### src/rtl/clock_ctrl_pkg.sv
// Shared types, constants and BCD stepping helpers for the clock time-set controller.
package clock_ctrl_pkg;

    typedef enum logic [1:0] {
        RUN    = 2'd0,
        SET_HH = 2'd1,
        SET_MM = 2'd2,
        COMMIT = 2'd3
    } state_e;

    localparam logic [1:0] FIELD_NONE = 2'd0;
    localparam logic [1:0] FIELD_HH   = 2'd1;
    localparam logic [1:0] FIELD_MM   = 2'd2;

    localparam logic [7:0] HH_RESET = 8'h12;
    localparam logic [7:0] MM_RESET = 8'h00;
    localparam logic [7:0] SS_LOAD  = 8'h00;

    // Returns {pm, hh}; AM/PM flips on 11 -> 12, not on 12 -> 01.
    function automatic logic [8:0] hh_step(input logic pm, input logic [7:0] hh);
        logic [8:0] r;
        case (hh)
            8'h01, 8'h02, 8'h03, 8'h04,
            8'h05, 8'h06, 8'h07, 8'h08: r = {pm, hh + 8'h01};
            8'h09:                      r = {pm, 8'h10};
            8'h10:                      r = {pm, 8'h11};
            8'h11:                      r = {~pm, 8'h12};
            default:                    r = {pm, 8'h01};
        endcase
        return r;
    endfunction

    function automatic logic [7:0] mm_step(input logic [7:0] mm);
        logic [3:0] hi;
        logic [3:0] lo;
        hi = mm[7:4];
        lo = mm[3:0];
        if (lo >= 4'd9) begin
            lo = 4'd0;
            hi = (hi >= 4'd5) ? 4'd0 : hi + 4'd1;
        end else begin
            lo = lo + 4'd1;
        end
        return {hi, lo};
    endfunction

endpackage

### src/rtl/clock_set_ctrl_if.sv
// Button, current-time and load bus between the set controller and its neighbours.
interface clock_set_ctrl_if;
    logic       mode_btn;
    logic       inc_btn;
    logic       cur_pm;
    logic [7:0] cur_hh;
    logic [7:0] cur_mm;
    logic       ena;
    logic       load;
    logic       ld_pm;
    logic [7:0] ld_hh;
    logic [7:0] ld_mm;
    logic [7:0] ld_ss;
    logic [1:0] edit_field;

    modport master (
        output mode_btn, inc_btn, cur_pm, cur_hh, cur_mm,
        input  ena, load, ld_pm, ld_hh, ld_mm, ld_ss, edit_field
    );

    modport slave (
        input  mode_btn, inc_btn, cur_pm, cur_hh, cur_mm,
        output ena, load, ld_pm, ld_hh, ld_mm, ld_ss, edit_field
    );
endinterface

### src/rtl/tick_prescaler.sv
// Divides clk down to a registered one-cycle tick every TICK_DIV cycles while run is high.
module tick_prescaler #(
    parameter int unsigned TICK_DIV = 100
) (
    input  logic clk,
    input  logic reset,
    input  logic run,
    input  logic clear,
    output logic tick
);
    localparam int unsigned CW = $clog2(TICK_DIV);
    localparam logic [CW-1:0] LAST = CW'(TICK_DIV - 1);

    logic [CW-1:0] count_q, count_d;
    logic          tick_q, tick_d;

    always_comb begin
        count_d = count_q;
        tick_d  = 1'b0;
        if (clear) begin
            count_d = '0;
        end else if (run) begin
            if (count_q == LAST) begin
                count_d = '0;
                tick_d  = 1'b1;
            end else begin
                count_d = count_q + CW'(1);
            end
        end
    end

    always_ff @(posedge clk or posedge reset) begin
        if (reset) begin
            count_q <= '0;
            tick_q  <= 1'b0;
        end else begin
            count_q <= count_d;
            tick_q  <= tick_d;
        end
    end

    assign tick = tick_q;
endmodule

### src/rtl/clock_set_ctrl.sv
// Time-set controller in front of the 12-hour BCD clock: seconds enable, two-button
// edit of an hh/mm/pm shadow, and a one-cycle load strobe on commit.
//
// state   | meaning
// RUN     | clock counting, ena pulses every TICK_DIV cycles
// SET_HH  | counter frozen, inc steps hours (and AM/PM)
// SET_MM  | counter frozen, inc steps minutes
// COMMIT  | one cycle, load strobe to the clock counter
module clock_set_ctrl
    import clock_ctrl_pkg::*;
#(
    parameter int unsigned TICK_DIV = 100,
    parameter int unsigned TIMEOUT  = 1000
) (
    input logic             clk,
    input logic             reset,
    clock_set_ctrl_if.slave bus
);
    localparam logic [1:0] ST_RUN    = RUN;
    localparam logic [1:0] ST_SET_HH = SET_HH;
    localparam logic [1:0] ST_SET_MM = SET_MM;
    localparam logic [1:0] ST_COMMIT = COMMIT;

    localparam int unsigned TO_W = $clog2(TIMEOUT);
    localparam logic [TO_W-1:0] TO_LAST = TO_W'(TIMEOUT - 1);

    logic [1:0]      state_q, state_d;
    logic            pm_q, pm_d;
    logic [7:0]      hh_q, hh_d;
    logic [7:0]      mm_q, mm_d;
    logic            load_q, load_d;
    logic [TO_W-1:0] to_q, to_d;
    logic [8:0]      hh_nxt;
    logic            pre_run;
    logic            tick;

    always_comb begin
        state_d = state_q;
        pm_d    = pm_q;
        hh_d    = hh_q;
        mm_d    = mm_q;
        to_d    = '0;
        hh_nxt  = hh_step(pm_q, hh_q);
        case (state_q)
            ST_RUN: begin
                if (bus.mode_btn) begin
                    state_d = ST_SET_HH;
                    pm_d    = bus.cur_pm;
                    hh_d    = bus.cur_hh;
                    mm_d    = bus.cur_mm;
                end
            end
            ST_SET_HH: begin
                if (bus.mode_btn) begin
                    state_d = ST_SET_MM;
                end else if (bus.inc_btn) begin
                    {pm_d, hh_d} = hh_nxt;
                end else if (to_q == TO_LAST) begin
                    state_d = ST_RUN;
                end else begin
                    to_d = to_q + TO_W'(1);
                end
            end
            ST_SET_MM: begin
                if (bus.mode_btn) begin
                    state_d = ST_COMMIT;
                end else if (bus.inc_btn) begin
                    mm_d = mm_step(mm_q);
                end else if (to_q == TO_LAST) begin
                    state_d = ST_RUN;
                end else begin
                    to_d = to_q + TO_W'(1);
                end
            end
            ST_COMMIT: state_d = ST_RUN;
            default:   state_d = ST_RUN;
        endcase
    end

    assign load_d = (state_d == ST_COMMIT);

    // The prescaler already counts during the load cycle so the first tick lands TICK_DIV cycles after it.
    assign pre_run = ((state_q == ST_RUN) && !bus.mode_btn) || (state_q == ST_COMMIT);

    always_ff @(posedge clk or posedge reset) begin
        if (reset) begin
            state_q <= ST_RUN;
            pm_q    <= 1'b0;
            hh_q    <= HH_RESET;
            mm_q    <= MM_RESET;
            load_q  <= 1'b0;
            to_q    <= '0;
        end else begin
            state_q <= state_d;
            pm_q    <= pm_d;
            hh_q    <= hh_d;
            mm_q    <= mm_d;
            load_q  <= load_d;
            to_q    <= to_d;
        end
    end

    tick_prescaler #(
        .TICK_DIV(TICK_DIV)
    ) u_prescaler (
        .clk  (clk),
        .reset(reset),
        .run  (pre_run),
        .clear(~pre_run),
        .tick (tick)
    );

    always_comb begin
        case (state_q)
            ST_SET_HH: bus.edit_field = FIELD_HH;
            ST_SET_MM: bus.edit_field = FIELD_MM;
            default:   bus.edit_field = FIELD_NONE;
        endcase
    end

    assign bus.ena   = tick;
    assign bus.load  = load_q;
    assign bus.ld_pm = pm_q;
    assign bus.ld_hh = hh_q;
    assign bus.ld_mm = mm_q;
    assign bus.ld_ss = SS_LOAD;
endmodule

### src/flat_wrapper.sv
// flat-port wrapper written by rule: the top's interface ports become plain ports
module clock_set_ctrl_flat import clock_ctrl_pkg::*;
#(
    parameter int unsigned TICK_DIV = 100,
    parameter int unsigned TIMEOUT  = 1000
)
  (clk, reset, bus_mode_btn, bus_inc_btn, bus_cur_pm, bus_cur_hh, bus_cur_mm, bus_ena, bus_load, bus_ld_pm, bus_ld_hh, bus_ld_mm, bus_ld_ss, bus_edit_field);
  clock_set_ctrl_if bus_i ();
  input logic clk;
  input logic reset;
  input wire logic [$bits(bus_i.mode_btn)-1:0] bus_mode_btn;
  input wire logic [$bits(bus_i.inc_btn)-1:0] bus_inc_btn;
  input wire logic [$bits(bus_i.cur_pm)-1:0] bus_cur_pm;
  input wire logic [$bits(bus_i.cur_hh)-1:0] bus_cur_hh;
  input wire logic [$bits(bus_i.cur_mm)-1:0] bus_cur_mm;
  output wire logic [$bits(bus_i.ena)-1:0] bus_ena;
  output wire logic [$bits(bus_i.load)-1:0] bus_load;
  output wire logic [$bits(bus_i.ld_pm)-1:0] bus_ld_pm;
  output wire logic [$bits(bus_i.ld_hh)-1:0] bus_ld_hh;
  output wire logic [$bits(bus_i.ld_mm)-1:0] bus_ld_mm;
  output wire logic [$bits(bus_i.ld_ss)-1:0] bus_ld_ss;
  output wire logic [$bits(bus_i.edit_field)-1:0] bus_edit_field;
  assign bus_i.mode_btn = bus_mode_btn;
  assign bus_i.inc_btn = bus_inc_btn;
  assign bus_i.cur_pm = bus_cur_pm;
  assign bus_i.cur_hh = bus_cur_hh;
  assign bus_i.cur_mm = bus_cur_mm;
  assign bus_ena = bus_i.ena;
  assign bus_load = bus_i.load;
  assign bus_ld_pm = bus_i.ld_pm;
  assign bus_ld_hh = bus_i.ld_hh;
  assign bus_ld_mm = bus_i.ld_mm;
  assign bus_ld_ss = bus_i.ld_ss;
  assign bus_edit_field = bus_i.edit_field;
  clock_set_ctrl #(.TICK_DIV(TICK_DIV), .TIMEOUT(TIMEOUT)) u_core (.clk(clk), .reset(reset), .bus(bus_i));
endmodule
### config.mk
export PLATFORM = ihp-sg13g2
export DESIGN_NAME = clock_set_ctrl_flat
export DESIGN_NICKNAME = d
export VERILOG_FILES = /design/src/rtl/clock_ctrl_pkg.sv /design/src/rtl/clock_set_ctrl_if.sv /design/src/rtl/tick_prescaler.sv /design/src/rtl/clock_set_ctrl.sv /design/src/flat_wrapper.sv
export SDC_FILE = /design/constraint.sdc
export NUM_CORES = 1
export LEC_CHECK = 0
export ABC_AREA = 1
export BUFFER_PORTS_ARGS = -buffer_cell sg13g2_buf_2
export CORE_MARGIN = 30
export CORE_UTILIZATION = 50
export CTS_CLUSTER_DIAMETER = 30
export DETAILED_ROUTE_END_ITERATION = 12
export GPL_TIMING_DRIVEN = 0
export MAX_ROUTING_LAYER = Metal4
export PLACE_DENSITY_LB_ADDON = 0.12
export SYNTH_ARGS = -nofsm -noshare
export SYNTH_HDL_FRONTEND = slang
export SYNTH_HIERARCHICAL = 1
export SYNTH_SLANG_ARGS = --single-unit
### constraint.sdc
create_clock -name clk -period 3.6 [get_ports clk]
set_input_delay 0.18 -clock clk [delete_from_list [all_inputs] [get_ports clk]]
set_output_delay 0.18 -clock clk [all_outputs]
set_load 0.005 [all_outputs]
# Word-level counts from Yosys, hierarchy flattened
# Index checks and enable logic that the tools add are counted.
# W data, S select, Z words.
totals:
  reg_bits: 38
  input_bits: 21
  out_inout_bits: 29
op_classes:
  muxes: 31
  magnitude_cmp: 2
  reduce_logical: 12
  bitwise_logic: 1
  add_sub_neg: 5
  eq_ne: 27
ops:
  columns: ["cell", "n"]
  rows:
  - ["$mux W8", 6]
  - ["$mux W10", 4]
  - ["$pmux W9 S4", 1]
  - ["$eq A8 B3 Y1 const B", 4]
  - ["$pmux W8 S2", 2]
  - ["$ne A2 B2 Y1 const B", 9]
  - ["$eq A8 B2 Y1 const B", 2]
  - ["$eq A8 B4 Y1 const B", 2]
  - ["$eq A8 B5 Y1 const B", 2]
  - ["$mux W7", 2]
  - ["$mux W4", 3]
  - ["$add A10 B1 Y10 const B", 1]
  - ["$eq A10 B10 Y1 const B", 1]
  - ["$mux W2", 5]
  - ["$add A4 B1 Y4 const B", 2]
  - ["$add A8 B1 Y8 const B", 1]
  - ["$eq A8 B1 Y1 const B", 1]
  - ["$pmux W2 S4", 1]
  - ["$reduce_and A4 Y1", 2]
  - ["$reduce_and A8 Y1", 1]
  - ["$reduce_or A8 Y1", 1]
  - ["$add A7 B1 Y7 const B", 1]
  - ["$eq A7 B7 Y1 const B", 1]
  - ["$eq A2 B2 Y1 const B", 3]
  - ["15 further kinds", 20]

# Logic depth before layout (Yosys ltp)
# Gate-level depths: netlist of the first run.
depth:
  ltp_word: 6
  ltp_mapped: 11
  depth_no_buf: 11

# Cells and area by module
# The synthesis of the first run kept the hierarchy.
modules_own_cells:
  columns: ["mod", "area_each_um2", "cells_per_inst", "instances", "seq_area_each_um2"]
  rows:
  - ["clock_set_ctrl", 3134.9, 226, 1, 1469.7]
  - ["tick_prescaler", 749.3, 53, 1, 391.9]

# Least setup slack after synthesis of the first run
# No wires, ideal clock.
synth_path:
  path_type: "flip-flop to flip-flop"
  start: "register u_core.state_q[1]"
  end: "register u_core.u_prescaler.count_q[6]"
  stages_incl_launch_ff: 11
  t_arrival_ps: 1066
  n_path_buf: 0
  slack_ps: 2415
  synth_period_minus_slack_ps: 1185
  setup_time_ps: 120
  path_cell_list: "dfrbpq_1 -> nor2_2 -> inv_1 -> nand2_2 -> nor2b_1 -> inv_1 -> inv_1 -> nand2_1 -> nor3_1 -> nand4_1 -> nand2_1"
synth_between:
  elab_chain_len: 4
synth_rtl:
  columns: ["element", "line_no", "text"]
  rows:
  - ["from (decl)", "clock_set_ctrl.sv:27", "logic [1:0] state_q, state_d;"]
  - ["from (signal assigned)", "clock_set_ctrl.sv:94", "state_q <= state_d;"]
  - ["$logic_not A2 Y1", "clock_set_ctrl.sv:83", "assign pre_run = ((state_q == ST_RUN) && !bus.mode_btn) || (state_q == ST_COMMIT);"]
  - ["$logic_and A1 B1 Y1", "clock_set_ctrl.sv:83", null]
  - ["$logic_or A1 B1 Y1 (*)", "clock_set_ctrl.sv:83", null]
  - ["named net u_core.pre_run", "clock_set_ctrl.sv:34", "logic pre_run;"]
  - ["$mux W7 (*)", "tick_prescaler.sv:20", "if (clear) begin"]
  - ["to (signal assigned)", "tick_prescaler.sv:37", "count_q <= count_d;"]
  - ["to (decl)", "tick_prescaler.sv:14", "logic [CW-1:0] count_q, count_d;"]
# The timed path passes the listed nets; every way through them passes the cells marked *.
# A chain may end at the register's enable or synchronous reset.

# Worst setup path in the final report of the first run
layout_path:
  start: "register u_core.state_q[0]"
  end: "register u_core.u_prescaler.count_q[6]"
# The elaborated chain is that of the path after synthesis.

==> results of run 1 <==
[metal layers]
layer   vias to the layer above  track usage  wire length [µm]
Metal2                      839        0.109              3910
Metal3                        8       0.0804              3460
Metal1                     1057            -                 -
Metal5                        -            -                 0
Metal4                        0            0                34
[cells in the mapped netlist]
library cell | n | share of area
nor2b_1 | 5 | 0.012
inv_1 | 33 | 0.046
nor3_1 | 11 | 0.026
nor2_2 | 7 | 0.020
buf_1 | 9 | 0.017
nor4_1 | 1 | 0.0028
buf_2 | 1 | 0.0023
buf_4 | 1 | 0.0037
nor2_1 | 32 | 0.060
and3_1 | 3 | 0.0098
nand3_1 | 17 | 0.040
tielo | 1 | 0.0019
nor3_2 | 4 | 0.017
and2_1 | 1 | 0.0023
xnor2_1 | 3 | 0.011
nand2_1 | 45 | 0.084
a22oi_1 | 9 | 0.025
dfrbpq_1 | 38 | 0.48
inv_2 | 4 | 0.0075
nand2_2 | 8 | 0.022
a21oi_1 | 21 | 0.049
o21ai_1 | 14 | 0.033
nand4_1 | 4 | 0.011
nand2b_1 | 3 | 0.0070
inv_4 | 4 | 0.011
[cell type report]
cell class                      instances  area share
Sequential cell                        38       0.412
Multi-Input combinational cell        188       0.371
Timing Repair Buffer                   50      0.0969
Inverter                               41      0.0559
Clock buffer                            9      0.0289
Buffer                                 11      0.0197
Tie cell                                8      0.0129
Clock inverter                          2     0.00241
[worst max-delay path by stage]
stage | to | depth (start not counted)
3_5_place_dp | u_core/u_prescaler/count_q[6]$_DFFE_PP0P_ | 11
6_report | u_core/u_prescaler/count_q[6]$_DFFE_PP0P_ | 11
5_1_grt | u_core/u_prescaler/count_q[6]$_DFFE_PP0P_ | 11
4_1_cts | u_core/u_prescaler/count_q[6]$_DFFE_PP0P_ | 11
3_3_place_gp | u_core/u_prescaler/count_q[6]$_DFFE_PP0P_ | 10
2_1_floorplan | u_core/u_prescaler/count_q[6]$_DFFE_PP0P_ | 10
[stage by stage]
step,std cells,instance area [µm²],setup WS (ns),hold slack (ns),power (µW)
after floorplan,286,3940,2.41,0.257,1070
after global placement,327,4310,2.15,0.271,1230
after detailed placement,336,4370,1.99,0.272,1240
after CTS,347,4510,1.97,0.113,1430
after global routing,347,4510,1.74,0.109,1510
final,347,4510,1.99,0.126,1420
[sequential cells by signal, summed over array words and instances, names as in the netlist]
name	cells
u_core/bus.load	1
u_core/bus.ld_hh	8
u_core/bus.ld_pm	1
u_core/u_prescaler/tick	1
u_core/state_q	2
u_core/bus.ld_mm	8
u_core/u_prescaler/count_q	7
u_core/to_q	10
[worst max-delay path, stage by stage, from the launching register on]
cell and delay (ns):
dfrbpq_1 0.25, nor2_2 0.11, inv_4 0.04, buf_1 0.17
nand2_2 0.11, nor2b_1 0.23, inv_1 0.13, inv_1 0.12
nand2_1 0.07, nor3_1 0.09, nand4_1 0.10, nand2_1 0.05
[logic make-up after synthesis]
logic type	share of synthesized area
AOI/OAI and AO/OA	0.107
xor gates and xnor gates	0.0112
buffers and inverters	0.0878
DFF	0.479
other	0.00187
and+or+nand+nor	0.313
[power breakdown]
group          internal (µW)  switching [µW]
combinational            179             262
sequential               726            65.2
clock                   93.2            94.1
==> results.md, run 1 <==
* Worst Clk Skew at 0.00558 ns
* Full die area at 21900 µm²
* Area Growth Syn to Fin at 16.2%
* Post-route core utilization at 0.591
* WHS Path Cells at 3
* Avg Inst Size Synth at 13.9 µm²
* Starting Density at 0.509
* Final setup viols at 0
* I/O Buffers at 41
* WL per Instance at 21.3 µm
* RR Startpoint: u_core/state_q[0]$_DFF_PP0_
* Arr. time, crit path at 1.71 ns
* First-pass DRT Iterations at 4
* Max cap viols at 0
* Outcome: completed
* Worst Setup End Kind: flip-flop
* Clk buf depth at 2
* Gate Count Post-Synth at 279
* GPL Wtd Cong at 0.628
* Register Area at 1860 µm²
* Hold Path Class: in2reg
* Cts hold-fix bufs at 0
* Share of layout cells above drive strength 1 at 0.228
* Post-route ant nets at 0
* Number of global-route vias before repair at 1987
* Vias per cell at 5.49
* Peak VDD IR at 2.61 mV
* Max-slew violation count at 0
* Final Hold Violating Endpoints at 0
* H-tree Lvls at 3
* Setup Fix Bufs, Post-CTS at 0
* Multi-input logic area at 1670 µm²
* Max FO, Critical Path at 8
* FP Rows at 23
* CTS root buf: buf_4
* Reg clk slew, reported paths at 0.04 ns
* Post-CTS resize count at 0
* Commonest non-fill, non-tap cell in the layout: nand2_1
* Register area share after synthesis at 0.479
* First-pass GRT wire length at 11500 µm
* Fin crit share at 0.447
* Routed WL at 7400 µm
* Grt ovf at 0
* Register-to-Register Path Depth at 11
* Most frequent cells in the layout: nand2_1, buf_2, dfrbpq_1
* Max-fanout violation count at 0
* Antenna violations before repair at 0
* Slew @ Worst Pin at 0.265 ns
* Post-Syn Area at 3880 µm²
* WP data required at 3.70 ns
* Hold EP: u_core/bus.ld_mm[7]$_DFFE_PP0P_
* Clock Latency Late Sink at 0.22 ns
* Diodes inserted at 0
* Crit Path Category: reg2reg
* GR Util All Layers at 0.0646
* IO Pins at 50
* Drt initial violations at 89
* Largest net degree at the start of global routing at 9
* Flop-to-flop setup slack at 1.99 ns
* Max Clk Rate at 621 MHz
* Nets@finish at 368
* Final HPWL DP at 5990 µm
* Max_slew headroom at 0.894
* Vias at 1904
* Fillers at 416
* Crit start category: flip-flop
* CTS tree: done
* CORE AREA at 7640 µm²
* RSZ-0062 raised after global routing: no
* Chip height at 148 µm
* Leak at 0.215 µW
* Pwr/cell area at 314 nW/µm²
* FF-to-FF End: u_core/u_prescaler/count_q[6]$_DFFE_PP0P_
* Synth cell types at 25
* TAP cells at 0
* Setup TNS at 0 ns
* DRC at 0
* CTS Buf Count at 9
* Clock sink count at 38
* CP startpoint: u_core/state_q[0]$_DFF_PP0_
* Worst Hold Launch: bus_cur_mm[7]
* Synth Warn # at 5
* Fin crit period at 1.61 ns
* Die X at 148 µm
* Yosys reg bits at 38
(Power assumes the default switching activity.)
==> run 2, diff against run 1 <==
==> constraint.sdc (replaced) <==
create_clock -name clk -period 1.5 [get_ports clk]
set_input_delay 0.075 -clock clk [delete_from_list [all_inputs] [get_ports clk]]
set_output_delay 0.075 -clock clk [all_outputs]
set_load 0.005 [all_outputs]
==> results.md, run 2 (same netlist as run 1, synthesis figures left out) <==
* Outcome: completed
* GPL Wtd Cong at 0.628 (unchanged)
* Psw at 1020 µW (+140%)
* Worst Setup End Kind: flip-flop
* Logic pwr share at 0.314 (+0.004)
* Peak VDD IR at 7.91 mV (+200%)
* Top reg by flops: u_core/to_q
* Crit start category: flip-flop
* Fin crit period at 1.32 ns (-0.294 ns)
* CTS tree: done
* Max_slew headroom at 0.904 (+0.00946)
* CTS root buf: buf_4
* Most frequent cells in the layout: nand2_1, buf_2, dfrbpq_1
* Starting Density at 0.509 (unchanged)
* CTS Buf Count at 9 (unchanged)
* Post-DP Area at 4370 µm² (unchanged)
* Diodes inserted at 0 (unchanged)
* Clock share of power at 0.131 (about the same)
* Worst Clk Skew at 0.00562 ns (+0.0000379 ns)
* Slew @ Worst Pin at 0.241 ns (-0.0237 ns)
* Switching share of power at 0.297 (about the same)
* First-pass DRT Iterations at 4 (unchanged)
* GR Util All Layers at 0.0646 (unchanged)
* WL Metal2 at 3940 µm (+0.79%)
* Sequential power share at 0.555 (-0.003)
* Reg clk slew, reported paths at 0.04 ns (about the same)
* Max-fanout violation count at 0 (unchanged)
* Vias at 1918 (+0.74%)
* Arr. time, crit path at 1.41 ns (-0.30 ns)
* RSZ-0062 raised after global routing: no
* Final HPWL DP at 5990 µm (unchanged)
* Leak at 0.214 µW (-0.71%)
* Post-route ant nets at 0 (unchanged)
* Setup TNS at 0 ns (unchanged)
* Chip height at 148 µm (unchanged)
* Drt initial violations at 99 (+11%)
* Max FO, Critical Path at 8 (unchanged)
* Crit Path Category: reg2reg
* Post-route insts no fill at 349 (+0.58%)
* Inst Count DP at 336 (unchanged)
* Routed WL at 7440 µm (+0.47%)
* I/O Buffers at 41 (unchanged)
* Final Power at 3430 µW (+140%)
* Max-slew violation count at 0 (unchanged)
* FP Rows at 23 (unchanged)
* Max cap viols at 0 (unchanged)
* Number of global-route vias before repair at 1987 (unchanged)
* First-pass GRT wire length at 11500 µm (unchanged)
* Clock sink count at 38 (unchanged)
* WHS Path Cells at 3 (unchanged)
* TAP cells at 0 (unchanged)
* WL per Instance at 21.3 µm (-0.10%)
* Final Hold Violating Endpoints at 0 (unchanged)
* H-tree Lvls at 3 (unchanged)
* Vias per cell at 5.50 (+0.16%)
* Cts hold-fix bufs at 0 (unchanged)
* Full die area at 21900 µm² (unchanged)
* Nets@finish at 370 (+0.54%)
* Final setup viols at 0 (unchanged)
* CORE AREA at 7640 µm² (unchanged)
* Largest net degree at the start of global routing at 9 (unchanged)
* Largest register FFs at 10 (unchanged)
* Grt ovf at 0 (unchanged)
* Share of layout cells above drive strength 1 at 0.235 (+0.00729)
* Routed length on Metal4 at 34 µm (unchanged)
* Metal3 wire length at 3460 µm (about the same)
* Dpl ws at -0.108 ns (-2.10 ns)
* Fin crit share at 0.877 (+0.430)
* Commonest non-fill, non-tap cell in the layout: nand2_1
* Clk buf depth at 2 (unchanged)
* Area Growth Syn to Fin at 16.8%
* WP data required at 1.59 ns (-2.11 ns)
* Setup ws final at 0.184 ns (-1.81 ns)
* Antenna violations before repair at 0 (unchanged)
* DRC at 0 (unchanged)
* IO Pins at 50 (unchanged)
* Pint at 2410 µW (+140%)
* Max Clk Rate at 760 MHz (+22%)
* Die X at 148 µm (unchanged)
* Pwr/cell area at 755 nW/µm² (+140%)
* Fin area at 4540 µm² (+0.48%)
* Clock Latency Late Sink at 0.22 ns (about the same)
* Hold Path Class: in2reg
* Register-to-Register Path Depth at 8 (-3)
## run 2: changes by cell type in the layout (fill, tap and decap cells not counted)
cell	before	now
nor2b_2	0	1
buf_2	42	43
dfrbpq_2	0	1
buf_1	18	19
dfrbpq_1	38	37
nor2b_1	5	4
## run 2: metal layers
metal	GRT usage	vias up	part of all wire
Metal5	-	-	0
Metal4	0	0	0.0046
Metal3	0.0804	8	0.47
Metal2	0.109	850	0.53
Metal1	-	1060	-
## run 2: what timing repair did
action	CTS	global route
gates resized for setup	1	2
setup buffers	0	2
endpoints found under the setup margin	3	4
endpoints found under the hold margin	0	0
## run 2: power groups by stage
stage | combinational, µW | sequential (µW) | clock, µW
floorplan | 681 | 1890 | 0
global placement | 1030 | 1920 | 0
detailed placement | 1060 | 1920 | 0
CTS | 1070 | 1900 | 465
global route | 1220 | 1920 | 506
finish | 1080 | 1900 | 450
## run 2: critical path, stage by stage, from the launching register on
cell      delay (ns)
dfrbpq_1        0.21
nand2_2         0.08
nor3_2          0.09
nand3_1         0.13
nand3_1         0.09
nand3_1         0.19
buf_4           0.14
buf_1           0.14
o21ai_1         0.12
## run 2: final cells by class
class / instances / area, µm²
fill: 418 / 3100
sequential: 38 / 1860
multi-input combinational: 188 / 1680
timing repair buffer: 52 / 454
inverter: 41 / 252
clock buffer: 9 / 131
buffer: 11 / 88.9
tie: 8 / 58.1
clock inverter: 2 / 10.9
## run 2: final timing paths
kind	end	slack, ns	from
min in group asynchronous	u_core/state_q[0]$_DFF_PP0_	0.23	reset
max	u_core/bus.ld_hh[6]$_DFFE_PP0P_	0.18	u_core/to_q[0]$_DFF_PP0_
min	u_core/bus.ld_mm[7]$_DFFE_PP0P_	0.02	bus_cur_mm[7]
max reg2reg	u_core/bus.ld_hh[6]$_DFFE_PP0P_	0.18	u_core/to_q[0]$_DFF_PP0_
min reg2reg	u_core/to_q[0]$_DFF_PP0_	0.29	u_core/to_q[0]$_DFF_PP0_
max in group asynchronous	u_core/bus.ld_hh[2]$_DFFE_PP0P_	0.80	reset
## run 2: stage by stage
step | utilization | hold slack, ns
floorplan | - | 0.178
CTS | 0.592 | 0.00771
global route | 0.594 | 0.00397
finish | 0.594 | 0.0201
global placement | 0.564 | 0.246
detailed placement | 0.573 | 0.250
==> run 3, diff against run 2 <==
--- a/config.mk
+++ b/config.mk
@@ -5,10 +5,9 @@
 export SDC_FILE = /design/constraint.sdc
 export NUM_CORES = 1
 export LEC_CHECK = 0
-export ABC_AREA = 1
 export BUFFER_PORTS_ARGS = -buffer_cell sg13g2_buf_2
 export CORE_MARGIN = 30
-export CORE_UTILIZATION = 50
+export CORE_UTILIZATION = 34
 export CTS_CLUSTER_DIAMETER = 30
 export DETAILED_ROUTE_END_ITERATION = 12
 export GPL_TIMING_DRIVEN = 0
==> constraint.sdc (replaced) <==
create_clock -name clk -period 1.5 [get_ports clk]
set_input_delay 0.3 -clock clk [delete_from_list [all_inputs] [get_ports clk]]
set_output_delay 0.3 -clock clk [all_outputs]
set_load 0.005 [all_outputs]
==> results.md, run 3 <==
* Gate Count Post-Synth at 254 (-9.0%)
* Register Area at 1860 µm² (about the same)
* Yosys reg bits at 38 (unchanged)
* Synth cell types at 35 (+40%)
* GR peak layer: Metal2
* Crit start category: flip-flop
* Multi-input logic area at 1800 µm² (+7.4%)
* Ranking of synthesized cells by area: dfrbpq_1, nor2_1, o21ai_1
* Post-CTS resize count at 0 (-1)
* Clk buf depth at 2 (unchanged)
* Final HPWL DP at 6300 µm (+5.1%)
* Register-to-Register Path Depth at 9 (+1)
* Cell with the most instances after synthesis: dfrbpq_1
* RSZ-0062 raised after global routing: no
* Max Clk Rate at 719 MHz (-5.3%)
* Largest net degree at the start of global routing at 9 (unchanged)
* Drt initial violations at 124 (+25%)
* Reg clk slew, reported paths at 0.04 ns (about the same)
* Top reg by flops: u_core/to_q
* Crit Path Category: reg2reg
* WP data required at 1.61 ns (+0.02 ns)
* Final setup viols at 0 (unchanged)
* Critical Path, Cell by Cell: buf_4, buf_1, nor3_1, a21o_1, inv_1, nor2_1, nor3_1, xnor2_1, nor2_1
* Leak at 0.436 µW (+100%)
* Global routing usage on Metal3 at 0.0692 (-0.0112)
* Avg Inst Size Synth at 15.6 µm² (+12%)
* Register area share after synthesis at 0.471 (-0.00858)
* Post-route ant nets at 0 (unchanged)
* GPL Wtd Cong at 0.633 (+0.81%)
* DRC at 0 (unchanged)
* Peak VDD IR at 5.48 mV (-31%)
* Nets@finish at 346 (-6.5%)
* Logic pwr share at 0.312 (-0.002)
* Post-Syn Area at 3960 µm² (+1.8%)
* Arr. time, crit path at 1.50 ns (+0.09 ns)
* Setup Fix Bufs, Post-CTS at 0 (unchanged)
* Most frequent cells after synthesis: dfrbpq_1, nor2_1, o21ai_1
* Buf/Inv on CP at 3 (+1)
* Final Power at 3450 µW (+0.69%)
* Full die area at 28200 µm² (+28%)
* Vias at 1899 (-0.99%)
* Grt ovf at 0 (unchanged)
* FP Rows at 28 (+22%)
* Worst Clk Skew at 0.00756 ns (+0.00195 ns)
* Top-area cell type share of the netlist area at 0.471 (-0.00858)
* Starting Density at 0.348 (-0.161)
* CORE AREA at 11400 µm² (+49%)
* Share of layout cells above drive strength 1 at 0.200 (-0.0350)
* Outcome: completed
* Antenna violations before repair at 0 (unchanged)
* Number of global-route vias before repair at 1963 (-1.2%)
* Cts hold-fix bufs at 0 (unchanged)
* Worst path top cell family by delay: buffers and inverters
* CTS tree: done
* Worst Setup End Kind: flip-flop
* Most frequent cells in the layout: buf_2, dfrbpq_1, nor2_1
* Fin crit period at 1.39 ns (+0.0741 ns)
* Chip height at 168 µm (+13%)
* Setup TNS at 0 ns (unchanged)
* WL per Instance at 25.1 µm (+18%)
* Routed WL at 8150 µm (+9.6%)
* Final Hold Violating Endpoints at 0 (unchanged)
* First-pass GRT wire length at 12600 µm (+9.7%)
* Clock Latency Late Sink at 0.23 ns (about the same)
* H-tree Lvls at 3 (unchanged)
* IO Pins at 50 (unchanged)
* Max cap viols at 0 (unchanged)
* Die X at 168 µm (+13%)
* Pwr/cell area at 749 nW/µm² (-0.86%)
* Clock share of power at 0.134 (+0.003)
* Area Growth Syn to Fin at 16.5%
* Critical Path Max Stage Delay at 0.19 ns (-0.02 ns)
* GR Util All Layers at 0.0551 (-0.00949)
* WHS Path Cells at 2 (-1)
* TAP cells at 0 (unchanged)
* Max_slew headroom at 0.879 (-0.0245)
* Slowest CP cell: a21o_1
* Synth Warn # at 5 (unchanged)
* Cell taking the most area after synthesis: dfrbpq_1
* Commonest non-fill, non-tap cell in the layout: buf_2
* Post-route core utilization at 0.405 (-0.189)
* Pint at 2440 µW (+1.3%)
* Max FO, Critical Path at 8 (unchanged)
* I/O Buffers at 41 (unchanged)
* Vias per cell at 5.84 (+6.3%)
* Slew @ Worst Pin at 0.302 ns (+0.0614 ns)
* Sequential power share at 0.554 (about the same)
* Diodes inserted at 0 (unchanged)
* CTS Buf Count at 9 (unchanged)
* Switching share of power at 0.292 (-0.00444)
* Critical path depth in cells at 9 (+1)
* First-pass DRT Iterations at 4 (unchanged)
* CTS root buf: buf_4
* Fillers at 743 (+78%)
* Clock sink count at 38 (unchanged)
* Largest register FFs at 10 (unchanged)
* Metal2 Use GR at 0.0919 (-0.0169)
* GR Layer Usage Metal4 at 0.000158 (+0.000158)
* Hold Path Class: in2reg
* Fin crit share at 0.927 (+0.0494)
* Max-fanout violation count at 0 (unchanged)
* Main synth FF type: dfrbpq_1
* Hold_ws at 0.228 ns (+0.208 ns)
* Max-slew violation count at 0 (unchanged)
* Psw at 1010 µW (-0.82%)
## run 3: changes by cell type in the layout (fill, tap and decap cells not counted), moves of 7 or more
cell / before / now
a21o_1: 0 / 10
a21oi_1: 21 / 8
a221oi_1: 0 / 7
inv_1: 35 / 23
nand2_1: 45 / 12
nand2_2: 8 / 0
nand3_1: 17 / 10
o21ai_1: 14 / 22
## run 3: power by group through the flow
stage	clock network, µW	logic, µW	registers [µW]
finish	464	1080	1910
CTS	477	1090	1910
global route	512	1210	1940
detailed placement	0	1080	1930
floorplan	0	676	1890
global placement	0	1030	1950
## run 3: area by class of cell
cell class / count / share of cell area
Multi-Input combinational cell: 176 / 0.391
Clock inverter: 2 / 0.00236
Clock buffer: 9 / 0.0284
Inverter: 23 / 0.0288
Timing Repair Buffer: 53 / 0.0996
Buffer: 16 / 0.0331
Tie cell: 8 / 0.0126
Sequential cell: 38 / 0.404
## run 3: per-layer routing
layer   wire length [µm]  vias to the layer above  part of all wire
Metal5                 0                        -                 0
Metal1                 -                     1026                 -
Metal4                87                        0             0.011
Metal2              4150                      850              0.51
Metal3              3920                       23              0.48
## run 3: path summary, 6_finish.rpt
check,start,to,slack (ns)
setup / recovery,u_core/state_q[0]$_DFF_PP0_,u_core/u_prescaler/count_q[5]$_DFFE_PP0P_,0.11
max in group asynchronous,reset,u_core/state_q[0]$_DFF_PP0_,0.45
min in group asynchronous,reset,u_core/u_prescaler/count_q[1]$_DFFE_PP0P_,0.46
hold / removal,bus_mode_btn,u_core/bus.load$_DFF_PP0_,0.23
setup reg to reg,u_core/state_q[0]$_DFF_PP0_,u_core/u_prescaler/count_q[5]$_DFFE_PP0P_,0.11
hold reg to reg,u_core/bus.ld_hh[0]$_DFFE_PP0P_,u_core/bus.ld_hh[0]$_DFFE_PP0P_,0.32
## run 3: logic make-up (layout without fill, tap and decap cells)
logic type,after synthesis,after routing,share of synthesized area
other,1,8,0.00183
XOR/XNOR,15,15,0.0550
multiplexers,1,1,0.00459
flip-flops,38,38,0.471
AND/OR/NAND/NOR,106,106,0.250
AO/OA/AOI/OAI,54,54,0.146
buffers and inverters,39,103,0.0720
## run 3: stage by stage
step	setup WS, ns	instances	area (µm²)
after detailed placement	0.0498	314	4470
after floorplan	0.382	261	4010
after global routing	0.0181	325	4610
after CTS	0.132	325	4610
after global placement	0.0823	302	4380
final	0.110	325	4610
